===== src/rtl/bram_port_arbiter_pkg.sv =====
// bram_port_arbiter_pkg: shared state type, defaults and requester indices for the BRAM port arbiter
package bram_port_arbiter_pkg;
  typedef enum logic [1:0] {IDLE, BURST, TURN} state_t;
  localparam int NREQ_DEF = 3;
  localparam int MAX_BURST_DEF = 16;
  localparam int IDLE_TIMEOUT_DEF = 16;
  localparam int REQ_LOAD = 0;
  localparam int REQ_STORE = 1;
  localparam int REQ_HOST = 2;
  function automatic int idx_w(input int n);
    return n > 1 ? $clog2(n) : 1;
  endfunction
endpackage


===== src/rtl/bram_rr_select.sv =====
// bram_rr_select: combinational round-robin pick of the first active request at or after ptr
module bram_rr_select
  import bram_port_arbiter_pkg::*;
#(
  parameter int NREQ = NREQ_DEF,
  parameter int IW = idx_w(NREQ)
) (
  input  logic [NREQ-1:0] req,
  input  logic [IW-1:0]   ptr,
  output logic [NREQ-1:0] onehot,
  output logic [IW-1:0]   idx
);
  always_comb begin
    onehot = '0;
    idx = '0;
    for (int k = NREQ - 1; k >= 0; k--) begin
      if (req[(int'(ptr) + k) % NREQ]) begin
        onehot = '0;
        onehot[(int'(ptr) + k) % NREQ] = 1'b1;
        idx = IW'((int'(ptr) + k) % NREQ);
      end
    end
  end
endmodule


===== src/rtl/bram_port_arbiter.sv =====
// bram_port_arbiter: round-robin burst arbiter sharing one BRAM port among NREQ requesters
module bram_port_arbiter
  import bram_port_arbiter_pkg::*;
#(
  parameter int NREQ = NREQ_DEF,
  parameter int MAX_BURST = MAX_BURST_DEF,
  parameter int IDLE_TIMEOUT = IDLE_TIMEOUT_DEF
) (
  input  logic                 CLK,
  input  logic                 RSTN,
  input  logic [NREQ-1:0]      REQ,
  input  logic [NREQ-1:0][31:0] REQ_ADDR,
  input  logic [NREQ-1:0][31:0] REQ_DIN,
  input  logic [NREQ-1:0][3:0] REQ_WE,
  input  logic [NREQ-1:0]      REQ_LAST,
  output logic [NREQ-1:0]      GNT,
  output logic [NREQ-1:0]      RVALID,
  output logic [31:0]          RDATA,
  output logic [31:0]          addrb,
  output logic [31:0]          dinb,
  input  logic [31:0]          doutb,
  output logic                 enb,
  output logic [3:0]           web,
  output logic                 ERR_TIMEOUT
);
  localparam int IW = idx_w(NREQ);
  localparam int BW = idx_w(MAX_BURST);
  localparam int TW = idx_w(IDLE_TIMEOUT);
  state_t state;
  logic [IW-1:0] ptr, owner, pick_idx;
  logic [NREQ-1:0] pick_oh;
  logic [BW-1:0] beat_cnt;
  logic [TW-1:0] idle_cnt;
  logic [31:0] addr_q, din_q;
  logic beat, release_beat, timeout;
  bram_rr_select #(.NREQ(NREQ), .IW(IW)) u_sel (
    .req(REQ), .ptr(ptr), .onehot(pick_oh), .idx(pick_idx)
  );
  assign beat = |(GNT & REQ);
  assign enb = beat;
  assign addrb = beat ? REQ_ADDR[owner] : addr_q;
  assign dinb = beat ? REQ_DIN[owner] : din_q;
  assign web = beat ? REQ_WE[owner] : 4'h0;
  assign RDATA = |RVALID ? doutb : 32'h0;
  assign release_beat = beat && (REQ_LAST[owner] || beat_cnt == BW'(MAX_BURST - 1));
  assign timeout = state == BURST && !REQ[owner] && idle_cnt == TW'(IDLE_TIMEOUT - 1);
  always_ff @(posedge CLK or negedge RSTN) begin
    if (!RSTN) begin
      state <= IDLE;
      ptr <= '0;
      owner <= '0;
      beat_cnt <= '0;
      idle_cnt <= '0;
      GNT <= '0;
      RVALID <= '0;
      ERR_TIMEOUT <= 1'b0;
      addr_q <= '0;
      din_q <= '0;
    end else begin
      addr_q <= addrb;
      din_q <= dinb;
      RVALID <= (beat && web == 4'h0) ? GNT : '0;
      case (state)
        IDLE: if (|REQ) begin
          state <= BURST;
          owner <= pick_idx;
          GNT <= pick_oh;
          beat_cnt <= '0;
          idle_cnt <= '0;
        end
        BURST: begin
          beat_cnt <= beat ? beat_cnt + 1'b1 : beat_cnt;
          idle_cnt <= beat ? '0 : idle_cnt + 1'b1;
          if (release_beat || timeout) begin
            state <= TURN;
            GNT <= '0;
            ptr <= owner == IW'(NREQ - 1) ? '0 : owner + 1'b1;
            ERR_TIMEOUT <= ERR_TIMEOUT | timeout;
          end
        end
        default: state <= IDLE;
      endcase
    end
  end
endmodule


===== config.mk =====
export PLATFORM = ihp-sg13g2
export DESIGN_NAME = bram_port_arbiter
export DESIGN_NICKNAME = d
export VERILOG_FILES = /design/src/rtl/bram_port_arbiter_pkg.sv /design/src/rtl/bram_rr_select.sv /design/src/rtl/bram_port_arbiter.sv
export SDC_FILE = /design/constraint.sdc
export NUM_CORES = 1
export LEC_CHECK = 0
export BUFFER_PORTS_ARGS = -buffer_cell sg13g2_buf_2
export CAP_MARGIN = 20
export CORE_ASPECT_RATIO = 0.75
export CORE_MARGIN = 30
export CORE_UTILIZATION = 48
export CTS_CLUSTER_SIZE = 5
export DETAILED_ROUTE_END_ITERATION = 12
export PLACE_DENSITY_LB_ADDON = 0.12
export SETUP_SLACK_MARGIN = 0.1
export SYNTH_ARGS = -nofsm -noshare
export SYNTH_HDL_FRONTEND = slang
export SYNTH_SLANG_ARGS = --single-unit

===== constraint.sdc =====
create_clock -name CLK -period 2.4 [get_ports CLK]
set_input_delay 0.36 -clock CLK [delete_from_list [all_inputs] [get_ports CLK]]
set_output_delay 0.36 -clock CLK [all_outputs]
set_load 0.01 [all_outputs]

# [Yosys cells after proc, flatten, opt, wreduce, memory -nomap -nowiden]
# Index checks and enable logic that the tools add are counted.
[totals] register_bits=85 latchBits=0 ramBits=0 romBits=0 inputBits=244 out_inout_bits=108 wordCells=104 mem_count=0
[op_classes] add_sub_neg=5 multipliers=0 div_mod_pow=3 magnitude_cmp=7 eq_ne=7 shift=0 muxes=48 n_bitwise=2 n_reduce_logical=22
[op_table] operator="32-bit two-way mux" n=5
[op_table] operator="32-bit binary-select mux with 2-bit select" n=2
[op_table] operator="32-bit by 1-bit >= comparator with 1-bit output, second input constant" n=3
[op_table] operator="32-bit by 4-bit < comparator with 1-bit output, second input constant" n=3
[op_table] operator="32-bit by 3-bit modulo with 32-bit output, second input constant" n=2
[op_table] operator="3-bit by 3-bit modulo with 32-bit output, second input constant" n=1
[op_table] operator="4-bit two-way mux" n=5
[op_table] operator="3-bit two-way mux" n=6
[op_table] operator="4-bit one-hot mux with 2 select lines" n=2
[op_table] operator="2-bit two-way mux" n=6
[op_table] operator="1-bit two-way mux" n=11
[op_table] operator="1-bit binary-select mux with 2-bit select" n=5
[op_table] operator="3-bit OR reduction" n=3
[op_table] operator="4-bit by 1-bit adder with 4-bit output, second input constant" n=2
[op_table] operator="4-bit binary-select mux with 2-bit select" n=1
[op_table] operator="4-bit equality test, second input constant" n=2
[op_table] operator="2-bit AND reduction" n=4
[op_table] operator="1-bit logical AND" n=7
[op_table] operator="1-bit demux with 2-bit select" n=3
[op_table] operator="3-bit one-hot mux with 2 select lines" n=1
[op_table] operator="3-bit AND reduction" n=2
[op_table] operator="4-bit zero test" n=1
[op_table] operator="2-bit != test, second input constant" n=2
[op_table] operator="2-bit one-hot mux with 2 select lines" n=1
[op_table] operator="13 further kinds" n=14

# [Depth between registers and ports, before layout]
# Gate-level depths: netlist (run 1).
[depth] depth_word=11 ltp_mapped=9 ltp_nobuf=6

# [By module]
# From an unflattened synthesis (run 1), not the netlist that was laid out.
[hier_totals] cells_unflattened=519 area_unflattened_um2=8788.1
[modules_own_cells] mod="bram_port_arbiter" n_inst=1 cells_each=504 area_each_um2=8659.3 seq_area_each_um2=4164.0
[modules_own_cells] mod="bram_rr_select" n_inst=1 cells_each=15 area_each_um2=128.8 seq_area_each_um2=0.0

# [Least setup slack after synthesis (run 1)]
# No wires, ideal clock.
[synth_path] kind="input to output" from="input REQ[0]" to="output dinb[22]" arrival_ns=1.063 required_ns=2.040 setup_slack_ns=0.977 cell_stages=8 n_path_buf=4 cell_sequence="buf_4 -> a22oi_1 -> and2_1 -> buf_1 -> inv_4 -> buf_2 -> buf_2 -> a21oi_1"
[synth_between] elab_chain_cells=3
[synth_rtl] item="start: declaration" line_no="bram_port_arbiter.sv:11" source="input logic [NREQ-1:0] REQ,"
[synth_rtl] item="3-bit AND" line_no="bram_port_arbiter.sv:39" source="assign beat = |(GNT & REQ);"
[synth_rtl] item="3-bit OR reduction" line_no="bram_port_arbiter.sv:39"
[synth_rtl] item="via enb" line_no="bram_port_arbiter.sv:22" source="output logic enb,"
[synth_rtl] item="32-bit two-way mux" line_no="bram_port_arbiter.sv:42" source="assign dinb = beat ? REQ_DIN[owner] : din_q;"
[synth_rtl] item="end: declaration" line_no="bram_port_arbiter.sv:20" source="output logic [31:0] dinb,"
# The timed path passes the listed nets, and every way through them passes these cells.

# [Worst setup path after layout (run 1)]
[layout_path] from="register owner[0]" to="output dinb[15]"
[layout_between] elab_chain_cells=3
[layout_rtl] item="start: declaration" line_no="bram_port_arbiter.sv:30" source="logic [IW-1:0] ptr, owner, pick_idx;"
[layout_rtl] item="start signal: assignment" line_no="bram_port_arbiter.sv:66" source="owner <= pick_idx;"
[layout_rtl] item="32-bit binary-select mux with 2-bit select" line_no="bram_port_arbiter.sv:42"
[layout_rtl] item="32-bit two-way mux (not written as such)" line_no="bram_port_arbiter.sv:42"
[layout_rtl] item="32-bit two-way mux" line_no="bram_port_arbiter.sv:42"
# No other way between the ends. The select of a mux whose other input is x is not followed.

==> results.yml, run 1 <==
place:
  place_congestion: 0.630
  dp_slack_ns: 0.524
  hpwl_um: 28600
  place_area_um2: 12100
  port_buffers: 351
  placed_cells: 897
timing:
  relSlewSlack: 0.843
  finalCritPeriodShare: 0.892
  setup_viol: 0
  drv_fanout: 1
  min_period_ns: 2.14
  tightest_slew_ns: 0.393
  fin_setup_tns_ns: 0
  layout_setup_ws_ns: 0.259
  slew_viol_final: 0
  rsz0062_at_grt: "false"
  hold_viol_final: 0
  holdWs_ns: 0.282
  clock_skew_ns: 0.00292
  fmax_mhz: 467
setup_path:
  crit_required_ns: 2.04
  timing_worst_setup_path_type: "flop to primary output"
  crit_fanout: 8
  startpoint_type: "flop"
  end_kind: "primary output"
  arrival_ns: 1.78
finish:
  fin_cells: 925
  area_delta_synth_final_pct: 47.5
  multi_input_area_um2: 4140
  fillers: 860
  n_antenna_cell: 0
  drive_above_1_share: 0.416
  final_nets: 1160
  layout.area.seq_um2: 4160
  stdcell_area_um2: 12900
  final_core_util: 0.734
power_and_ir_drop:
  power.density_nw_per_um2: 581
  p_leak_nw: 392
  p_total_mw: 7.52
  vdd_ir_drop_max_mv: 6.20
floorplanning:
  placeableCoreArea_um2: 17600
  die_x_um: 216
  io_pins: 352
  rows: 30
  nWellTaps: 0
  die-area_um2: 38300
  initial_core_util: 0.497
  die_h_um: 177
synth:
  yosys_register_bits: 85
  ys_types: 28
  ys_seq_area_frac: 0.475
  syn_inst: 517
  synth_nets: 761
  synthesis.area_um2: 8770
  avgSynthCellArea_um2: 17.0
  ys_warn_count: 1
detailed_routing:
  wirelength_um: 32900
  viasPerCell: 5.78
  wire_per_inst_um: 35.5
  top_layer_used: "Metal4"
  route.detailed.drc: 0
  metal2_length_um: 18600
  vias: 5342
  wl_metal3_um: 13700
  postRouteAntennaNets: 0
  drt_iter0_drc: 433
  route.metal4.wl_um: 575
  first_pass_iters: 4
clock_network:
  clock-sinks: 85
  cts_buffer_depth: 2
  cts-root-buf: "buf_8"
  cts_tree: "built"
  h-tree-depth: 4
  cts.reportedPaths.clkPinSlew_ns: 0.03
  cts_buffers: 17
  clkLatencyLatePin_ns: 0.29
  cts_setup_buffers: 0
worst_hold_path:
  hold_class: "input pin to flop"
grt:
  track_usage: 0.110
  grt_pass1_vias: 5523
  grt_pass1_wl_um: 45900
  grt-ovfl-total: 0
  grt_max_degree: 17
  antenna_found_initial: 0
run_status:
  status: "complete, but fails checks"
  violations: "fanout limit"
flow_run:
  maxCapViolCount: 0
critical path, stage by stage, from the launching register on:
cell      delay, ns
dfrbpq_1       0.25
buf_1          0.19
buf_1          0.23
buf_1          0.27
mux2_1         0.23
a22oi_1        0.10
a21oi_1        0.11
buf_2          0.11
cell usage after synthesis:
master / count / area share
a21oi_1: 70 / 0.072
a21oi_2: 1 / 0.0017
a221oi_1: 1 / 0.0017
a22oi_1: 71 / 0.088
and2_1: 6 / 0.0062
and4_1: 1 / 0.0017
buf_1: 14 / 0.012
buf_2: 25 / 0.026
buf_4: 2 / 0.0033
buf_8: 3 / 0.0081
dfrbpq_1: 85 / 0.47
inv_1: 4 / 0.0025
inv_4: 2 / 0.0025
mux2_1: 71 / 0.15
mux2_2: 1 / 0.0023
nand2_1: 11 / 0.0091
nand2b_1: 6 / 0.0062
nand3_1: 6 / 0.0062
nand4_1: 2 / 0.0025
nor2_1: 74 / 0.061
nor2b_1: 36 / 0.037
nor2b_2: 2 / 0.0029
nor3_1: 3 / 0.0031
o21ai_1: 15 / 0.016
or2_1: 2 / 0.0021
or3_1: 1 / 0.0014
xnor2_1: 1 / 0.0017
xor2_1: 1 / 0.0017
metal layers:
layer   vias to the layer above  global-route usage
Metal5                        -                   0
Metal4                        0             0.00172
Metal3                      103               0.166
Metal2                     2505               0.288
Metal1                     2734                   -
placed cells by master (no fill, tap or decap), types with 3 or more instances in the layout:
master    count
nand2_1      11
buf_1        62
mux2_1       71
o21ai_1      15
a21oi_1      70
buf_16       16
nor2_1       74
nand3_1       6
nor2b_1      36
dfrbpq_1     85
inv_1        15
a22oi_1      71
nor3_1        3
nand2b_1      6
buf_8         4
and2_1        6
buf_2       358
power by group:
| group | total [mW] | internal (mW) | switching, mW |
|---|---|---|---|
| clock | 1.46 | 1.01 | 0.454 |
| sequential | 2.99 | 2.81 | 0.174 |
| combinational | 3.07 | 1.32 | 1.75 |
| total | 7.52 | 5.15 | 2.38 |
kinds of logic after synthesis:
kind of cell,count (synthesis),share of synthesized area
buf+inv,50,0.0538
mux,72,0.149
compound gates,158,0.179
xor+xnor,2,0.00331
flops,85,0.475
simple gates,150,0.140
final timing paths:
kind	from	to	slack, ns	cells after the start
worst max-delay path	owner[0]	dinb[15]	0.26	7
worst min-delay path	REQ[0]	GNT[0]	0.28	3
min in group asynchronous	RSTN	ERR_TIMEOUT	0.31	1
max in group asynchronous	RSTN	din_q[5]	1.46	4
worst min register to register	ERR_TIMEOUT	ERR_TIMEOUT	0.28	1
worst max register to register	owner[1]	ptr[0]	0.75	5
registers in the layout, indices dropped and copies added (netlist names):
signal and flops:
state 2, ERR_TIMEOUT 1, owner 2, ptr 2, din_q 32, addr_q 32
idle_cnt 4, beat_cnt 4, RVALID 3, GNT 3
layout make-up:
| class | instances | share of cell area |
|---|---|---|
| multi-input combinational | 382 | 0.320 |
| clock buffer | 17 | 0.0579 |
| inverter | 6 | 0.00337 |
| clock inverter | 11 | 0.00463 |
| timing repair buffer | 424 | 0.292 |
| sequential | 85 | 0.322 |
timing repair:
action / 4_1_cts / 5_1_grt
hold endpoints to repair: 0 / 0
setup endpoints to repair: 0 / 2
hold buffers: 0 / 0
gates resized for setup: 0 / 1
Power figures use the tool's default switching activity.
==> run 2, diff against run 1 <==
--- a/config.mk
+++ b/config.mk
@@ -9,7 +9,7 @@
 export CAP_MARGIN = 20
 export CORE_ASPECT_RATIO = 0.75
 export CORE_MARGIN = 30
-export CORE_UTILIZATION = 48
+export CORE_UTILIZATION = 45
 export CTS_CLUSTER_SIZE = 5
 export DETAILED_ROUTE_END_ITERATION = 12
 export PLACE_DENSITY_LB_ADDON = 0.12
==> constraint.sdc (replaced) <==
create_clock -name CLK -period 2 [get_ports CLK]
set_input_delay 0.3 -clock CLK [delete_from_list [all_inputs] [get_ports CLK]]
set_output_delay 0.3 -clock CLK [all_outputs]
set_load 0.01 [all_outputs]
==> run 2 against run 1 <==
The run still ends with fanout limit unresolved. Cell area increased by 0.38%. Global-route usage decreased by 0.82 points. First-iteration DRC count decreased by 32%. Via count increased by 0.56%. Sequential share of layout area decreased by 0.12 points. Power increased by 20%. Worst hold slack got worse by 0.055 ns. Register-to-register slack got worse by 0.28 ns. Die area increased by 4.6%. Flip-flop and latch count unchanged. Worst setup slack got worse by 0.052 ns. Largest power group unchanged.
==> results.yml, run 2 (synthesis results as in run 1) <==
detailed_routing:
  postRouteAntennaNets: 0
  wl_metal3_um: 14100
  wirelength_um: 32100
  viasPerCell: 5.74
  route.detailed.drc: 0
  wire_per_inst_um: 34.3
  first_pass_iters: 4
  vias: 5372
  route.metal4.wl_um: 694
  metal2_length_um: 17300
  top_layer_used: "Metal5"
  drt_iter0_drc: 296
floorplanning:
  die-area_um2: 40000
  io_pins: 352
  die_x_um: 221
  rows: 31
  placeableCoreArea_um2: 18800
  initial_core_util: 0.466
  die_h_um: 181
  nWellTaps: 0
timing:
  tightest_slew_ns: 0.355
  slew_viol_final: 0
  min_period_ns: 1.79
  fin_setup_tns_ns: 0
  drv_fanout: 1
  rsz0062_at_grt: "true"
  layout_setup_ws_ns: 0.207
  relSlewSlack: 0.858
  finalCritPeriodShare: 0.897
  hold_viol_final: 0
  fmax_mhz: 558
  setup_viol: 0
  clock_skew_ns: 0.00634
flow_run:
  maxCapViolCount: 0
grt:
  grt_pass1_wl_um: 44700
  grt_max_degree: 17
  grt-ovfl-total: 0
  track_usage: 0.102
  antenna_found_initial: 0
  grt_pass1_vias: 5647
setup_path:
  slowest_stage: "dfrbpq_1"
  timing_worst_setup_path_type: "flop to primary output"
  reg2reg_depth: 6
  startpoint_type: "flop"
  crit_path_cell_trace: "buf_4 -> buf_2 -> buf_4 -> mux2_1 -> a22oi_1 -> a21oi_1 -> buf_2"
  crit_required_ns: 1.70
  r2r_slack_ns: 0.47
  arrival_ns: 1.49
  crit_fanout: 8
  cp_num_buf_inv: 4
  slowest_delay_ns: 0.24
  r2r_start: "owner[0]"
  end_kind: "primary output"
  r2r_end: "ptr[0]"
  cp_top_family: "buffers and inverters"
  path_depth: 7
worst_hold_path:
  min_from: "REQ[0]"
  whs_endpoint: "GNT[0]"
  holdPathStages: 3
  hold_class: "input pin to flop"
clock_network:
  cts-root-buf: "buf_8"
  cts_tree: "built"
  clkLatencyLatePin_ns: 0.29
  cts_buffers: 17
  h-tree-depth: 4
  cts_buffer_depth: 2
  cts-hold-fix-buffers: 0
  cts.reportedPaths.clkPinSlew_ns: 0.03
  clock-sinks: 85
power_and_ir_drop:
  p_total_mw: 9.00
  vdd_ir_drop_max_mv: 7.92
  power.density_nw_per_um2: 693
  p_leak_nw: 464
place:
  port_buffers: 351
  place_congestion: 0.612
  place_area_um2: 12200
  hpwl_um: 28200
  dp_slack_ns: 0.335
run_status:
  violations: "fanout limit"
  status: "complete, but fails checks"
finish:
  layout_commonest_cell: "buf_2"
  final_nets: 1171
  stdcell_area_um2: 13000
  area_delta_synth_final_pct: 48.0
  reg_top3: "addr_q (32), din_q (32)"
  mostFrequentLayoutCells: "364 x buf_2, 85 x dfrbpq_1, 74 x nor2_1"
  final_core_util: 0.689
  drive_above_1_share: 0.416
  n_antenna_cell: 0
==> run 2: report_power, final <==
group	total (mW)	switching (mW)	internal (mW)
logic	3.67	2.08	1.59
clock network	1.76	0.545	1.21
registers	3.57	0.197	3.38
==> run 2: per-stage QoR <==
step / instances / hold slack [ns]
floorplan: 517 / 0.270
global placement: 908 / 0.281
detailed placement: 908 / 0.276
CTS: 936 / 0.210
global route: 936 / 0.225
finish: 936 / 0.227
==> run 2: how the worst max path moves through the flow <==
stage	slack (ns)	start	to
3_3_place_gp	0.41	owner[1]	dinb[5]
2_1_floorplan	0.70	REQ[0]	dinb[22]
6_report	0.21	owner[0]	dinb[6]
3_5_place_dp	0.34	owner[0]	dinb[8]
4_1_cts	0.1	owner[0]	dinb[8]
5_1_grt	0.08	owner[0]	dinb[6]
==> run 2: what timing repair did <==
item	in CTS	in global routing
gates resized for setup	2	8
setup buffers	0	0
endpoints found under the setup margin	14	30
==> run 2: final cells by class <==
| type | instances | area (um^2) |
|---|---|---|
| timing repair buffer | 435 | 3830 |
| sequential | 85 | 4160 |
| inverter | 6 | 43.5 |
| clock inverter | 11 | 59.9 |
| multi-input combinational | 382 | 4140 |
| fill | 949 | 5860 |
| clock buffer | 17 | 749 |
==> run 2: metal layers <==
metal,up-vias,GRT usage
Metal1,2753,-
Metal2,2517,0.256
Metal3,100,0.161
Metal4,2,0
Metal5,-,0
==> run 2: tightest hold or removal path, stage by stage <==
cell and delay (ns):
buf_2 0.09, nand3_1 0.05, o21ai_1 0.04
==> run 3, diff against run 2 <==
--- a/config.mk
+++ b/config.mk
@@ -9,7 +9,8 @@
 export CAP_MARGIN = 20
 export CORE_ASPECT_RATIO = 0.75
 export CORE_MARGIN = 30
-export CORE_UTILIZATION = 45
+export CORE_UTILIZATION = 46
+export CTS_BUF_LIST = sg13g2_buf_8
 export CTS_CLUSTER_SIZE = 5
 export DETAILED_ROUTE_END_ITERATION = 12
 export PLACE_DENSITY_LB_ADDON = 0.12
==> run 3 against run 2 <==
The flow still finishes with violations (fanout limit). Register-to-register slack improved by 0.09 ns. Fmax increased by 1.5%. Sequential share of layout area increased by 0.86 points. First-iteration DRC count decreased by 3.0%. Highest routed layer is now Metal4. Die area decreased by 1.5%. Global-route usage increased by 0.12 points. Largest power group unchanged. Critical path type unchanged. Cell area decreased by 2.6%. Utilization decreased by 0.95 points. Combinational power about the same. Largest cell class unchanged.
==> results.yml, run 3 (synthesis results as in run 1) <==
run_status:
  status: "complete, but fails checks"
  violations: "fanout limit"
setup_path:
  timing_worst_setup_path_type: "flop to primary output"
  startpoint_type: "flop"
  end_kind: "primary output"
  arrival_ns: 1.47
  cpMostUsedCell: "buf_1"
  cp_top_family: "buffers and inverters"
  slowest_delay_ns: 0.24
  crit_required_ns: 1.70
  cp_num_buf_inv: 3
  crit_fanout: 8
  crit_path_cell_trace: "nor2b_2 -> buf_1 -> buf_1 -> a22oi_1 -> a21oi_1 -> buf_2"
  slowest_stage: "dfrbpq_1"
place:
  dp_slack_ns: 0.295
  placed_cells: 910
  port_buffers: 351
  place_congestion: 0.625
  hpwl_um: 28300
timing:
  drv_fanout: 1
  clock_skew_ns: 0.00414
  hold_viol_final: 0
  min_period_ns: 1.77
  tightest_slew_ns: 0.467
  setup_viol: 0
  rsz0062_at_grt: "false"
  layout_setup_ws_ns: 0.233
  fin_setup_tns_ns: 0
  fmax_mhz: 566
  finalCritPeriodShare: 0.884
  holdWs_ns: 0.295
  slew_viol_final: 0
  relSlewSlack: 0.814
finish:
  final_nets: 1174
  layout_commonest_cell: "buf_2"
  reg_top3: "addr_q (32), din_q (32)"
  mostFrequentLayoutCells: "357 x buf_2, 84 x dfrbpq_1, 80 x buf_1"
  fin_cells: 939
  multi_input_area_um2: 4140
  layout.area.seq_um2: 4170
  n_antenna_cell: 0
  drive_above_1_share: 0.408
  area_delta_synth_final_pct: 44.2
  final_core_util: 0.680
  fillers: 937
power_and_ir_drop:
  power.density_nw_per_um2: 657
  p_leak_nw: 467
  vdd_ir_drop_max_mv: 10.4
grt:
  grt_max_degree: 17
  track_usage: 0.103
  grt_pass1_wl_um: 44300
  grt_pass1_vias: 5562
  grt-ovfl-total: 0
  antenna_found_initial: 0
clock_network:
  h-tree-depth: 4
  cts-hold-fix-buffers: 0
  cts_tree: "built"
  clock-sinks: 85
  cts_buffers: 17
  cts-root-buf: "buf_8"
  cts.reportedPaths.clkPinSlew_ns: 0.03
  cts_buffer_depth: 2
  clkLatencyLatePin_ns: 0.23
floorplanning:
  die-area_um2: 39400
  die_h_um: 180
  initial_core_util: 0.471
  die_x_um: 219
  io_pins: 352
  rows: 31
  placeableCoreArea_um2: 18600
  nWellTaps: 0
detailed_routing:
  viasPerCell: 5.81
  first_pass_iters: 5
  vias: 5457
  route.detailed.drc: 0
  postRouteAntennaNets: 0
  wire_per_inst_um: 34.1
  drt_iter0_drc: 287
  wirelength_um: 32000
worst_hold_path:
  hold_class: "flop to flop"
flow_run:
  maxCapViolCount: 0
[run 3: cell count changes in the layout (fill, tap and decap cells not counted)]
cell and change:
buf_8 +17, buf_16 -16, buf_1 +11, buf_2 -7, buf_4 -2, dfrbpq_1 -1, dfrbpq_2 +1, nor2b_1 -1
nor2b_2 +1
[run 3: cell type report]
| class | instances | share of cell area |
|---|---|---|
| Clock inverter | 11 | 0.00473 |
| Multi-Input combinational cell | 382 | 0.327 |
| Sequential cell | 85 | 0.329 |
| Clock buffer | 17 | 0.0317 |
| Timing Repair Buffer | 438 | 0.304 |
| Inverter | 6 | 0.00344 |
[run 3: path summary, 6_finish.rpt]
| path | cells after the start | from | to | slack [ns] |
|---|---|---|---|---|
| max | 6 | owner[1] | dinb[0] | 0.23 |
| min | 1 | ERR_TIMEOUT | ERR_TIMEOUT | 0.29 |
| max reg2reg | 6 | owner[0] | ptr[0] | 0.56 |
| min reg2reg | 1 | ERR_TIMEOUT | ERR_TIMEOUT | 0.29 |
| max in group asynchronous | 3 | RSTN | din_q[5] | 1.16 |
| min in group asynchronous | 1 | RSTN | GNT[0] | 0.30 |
[run 3: through the flow]
stage | area, um^2 | total power, mW
finish | 12700 | 8.32
global route | 12700 | 8.79
CTS | 12600 | 8.36
detailed placement | 12200 | 7.25
global placement | 12200 | 7.13
floorplan | 8770 | 5.59
[run 3: routing by layer]
metal,wire [um],part of all wire,global-route usage,vias to the layer above
Metal1,-,-,-,2762
Metal2,17500,0.55,0.264,2569
Metal3,13800,0.43,0.161,126
Metal4,715,0.022,0.000907,0
Metal5,0,0,0,-
[run 3: power by group]
| part | switching [mW] | internal (mW) |
|---|---|---|
| sequential | 0.207 | 3.38 |
| combinational | 2.07 | 1.58 |
| clock | 0.451 | 0.635 |
[run 3: repair_timing]
action                                  in CTS  in global routing
endpoints found under the setup margin      22                 31
setup buffers                                0                  1
endpoints found under the hold margin        0                  0
gates resized for setup                      2                  4
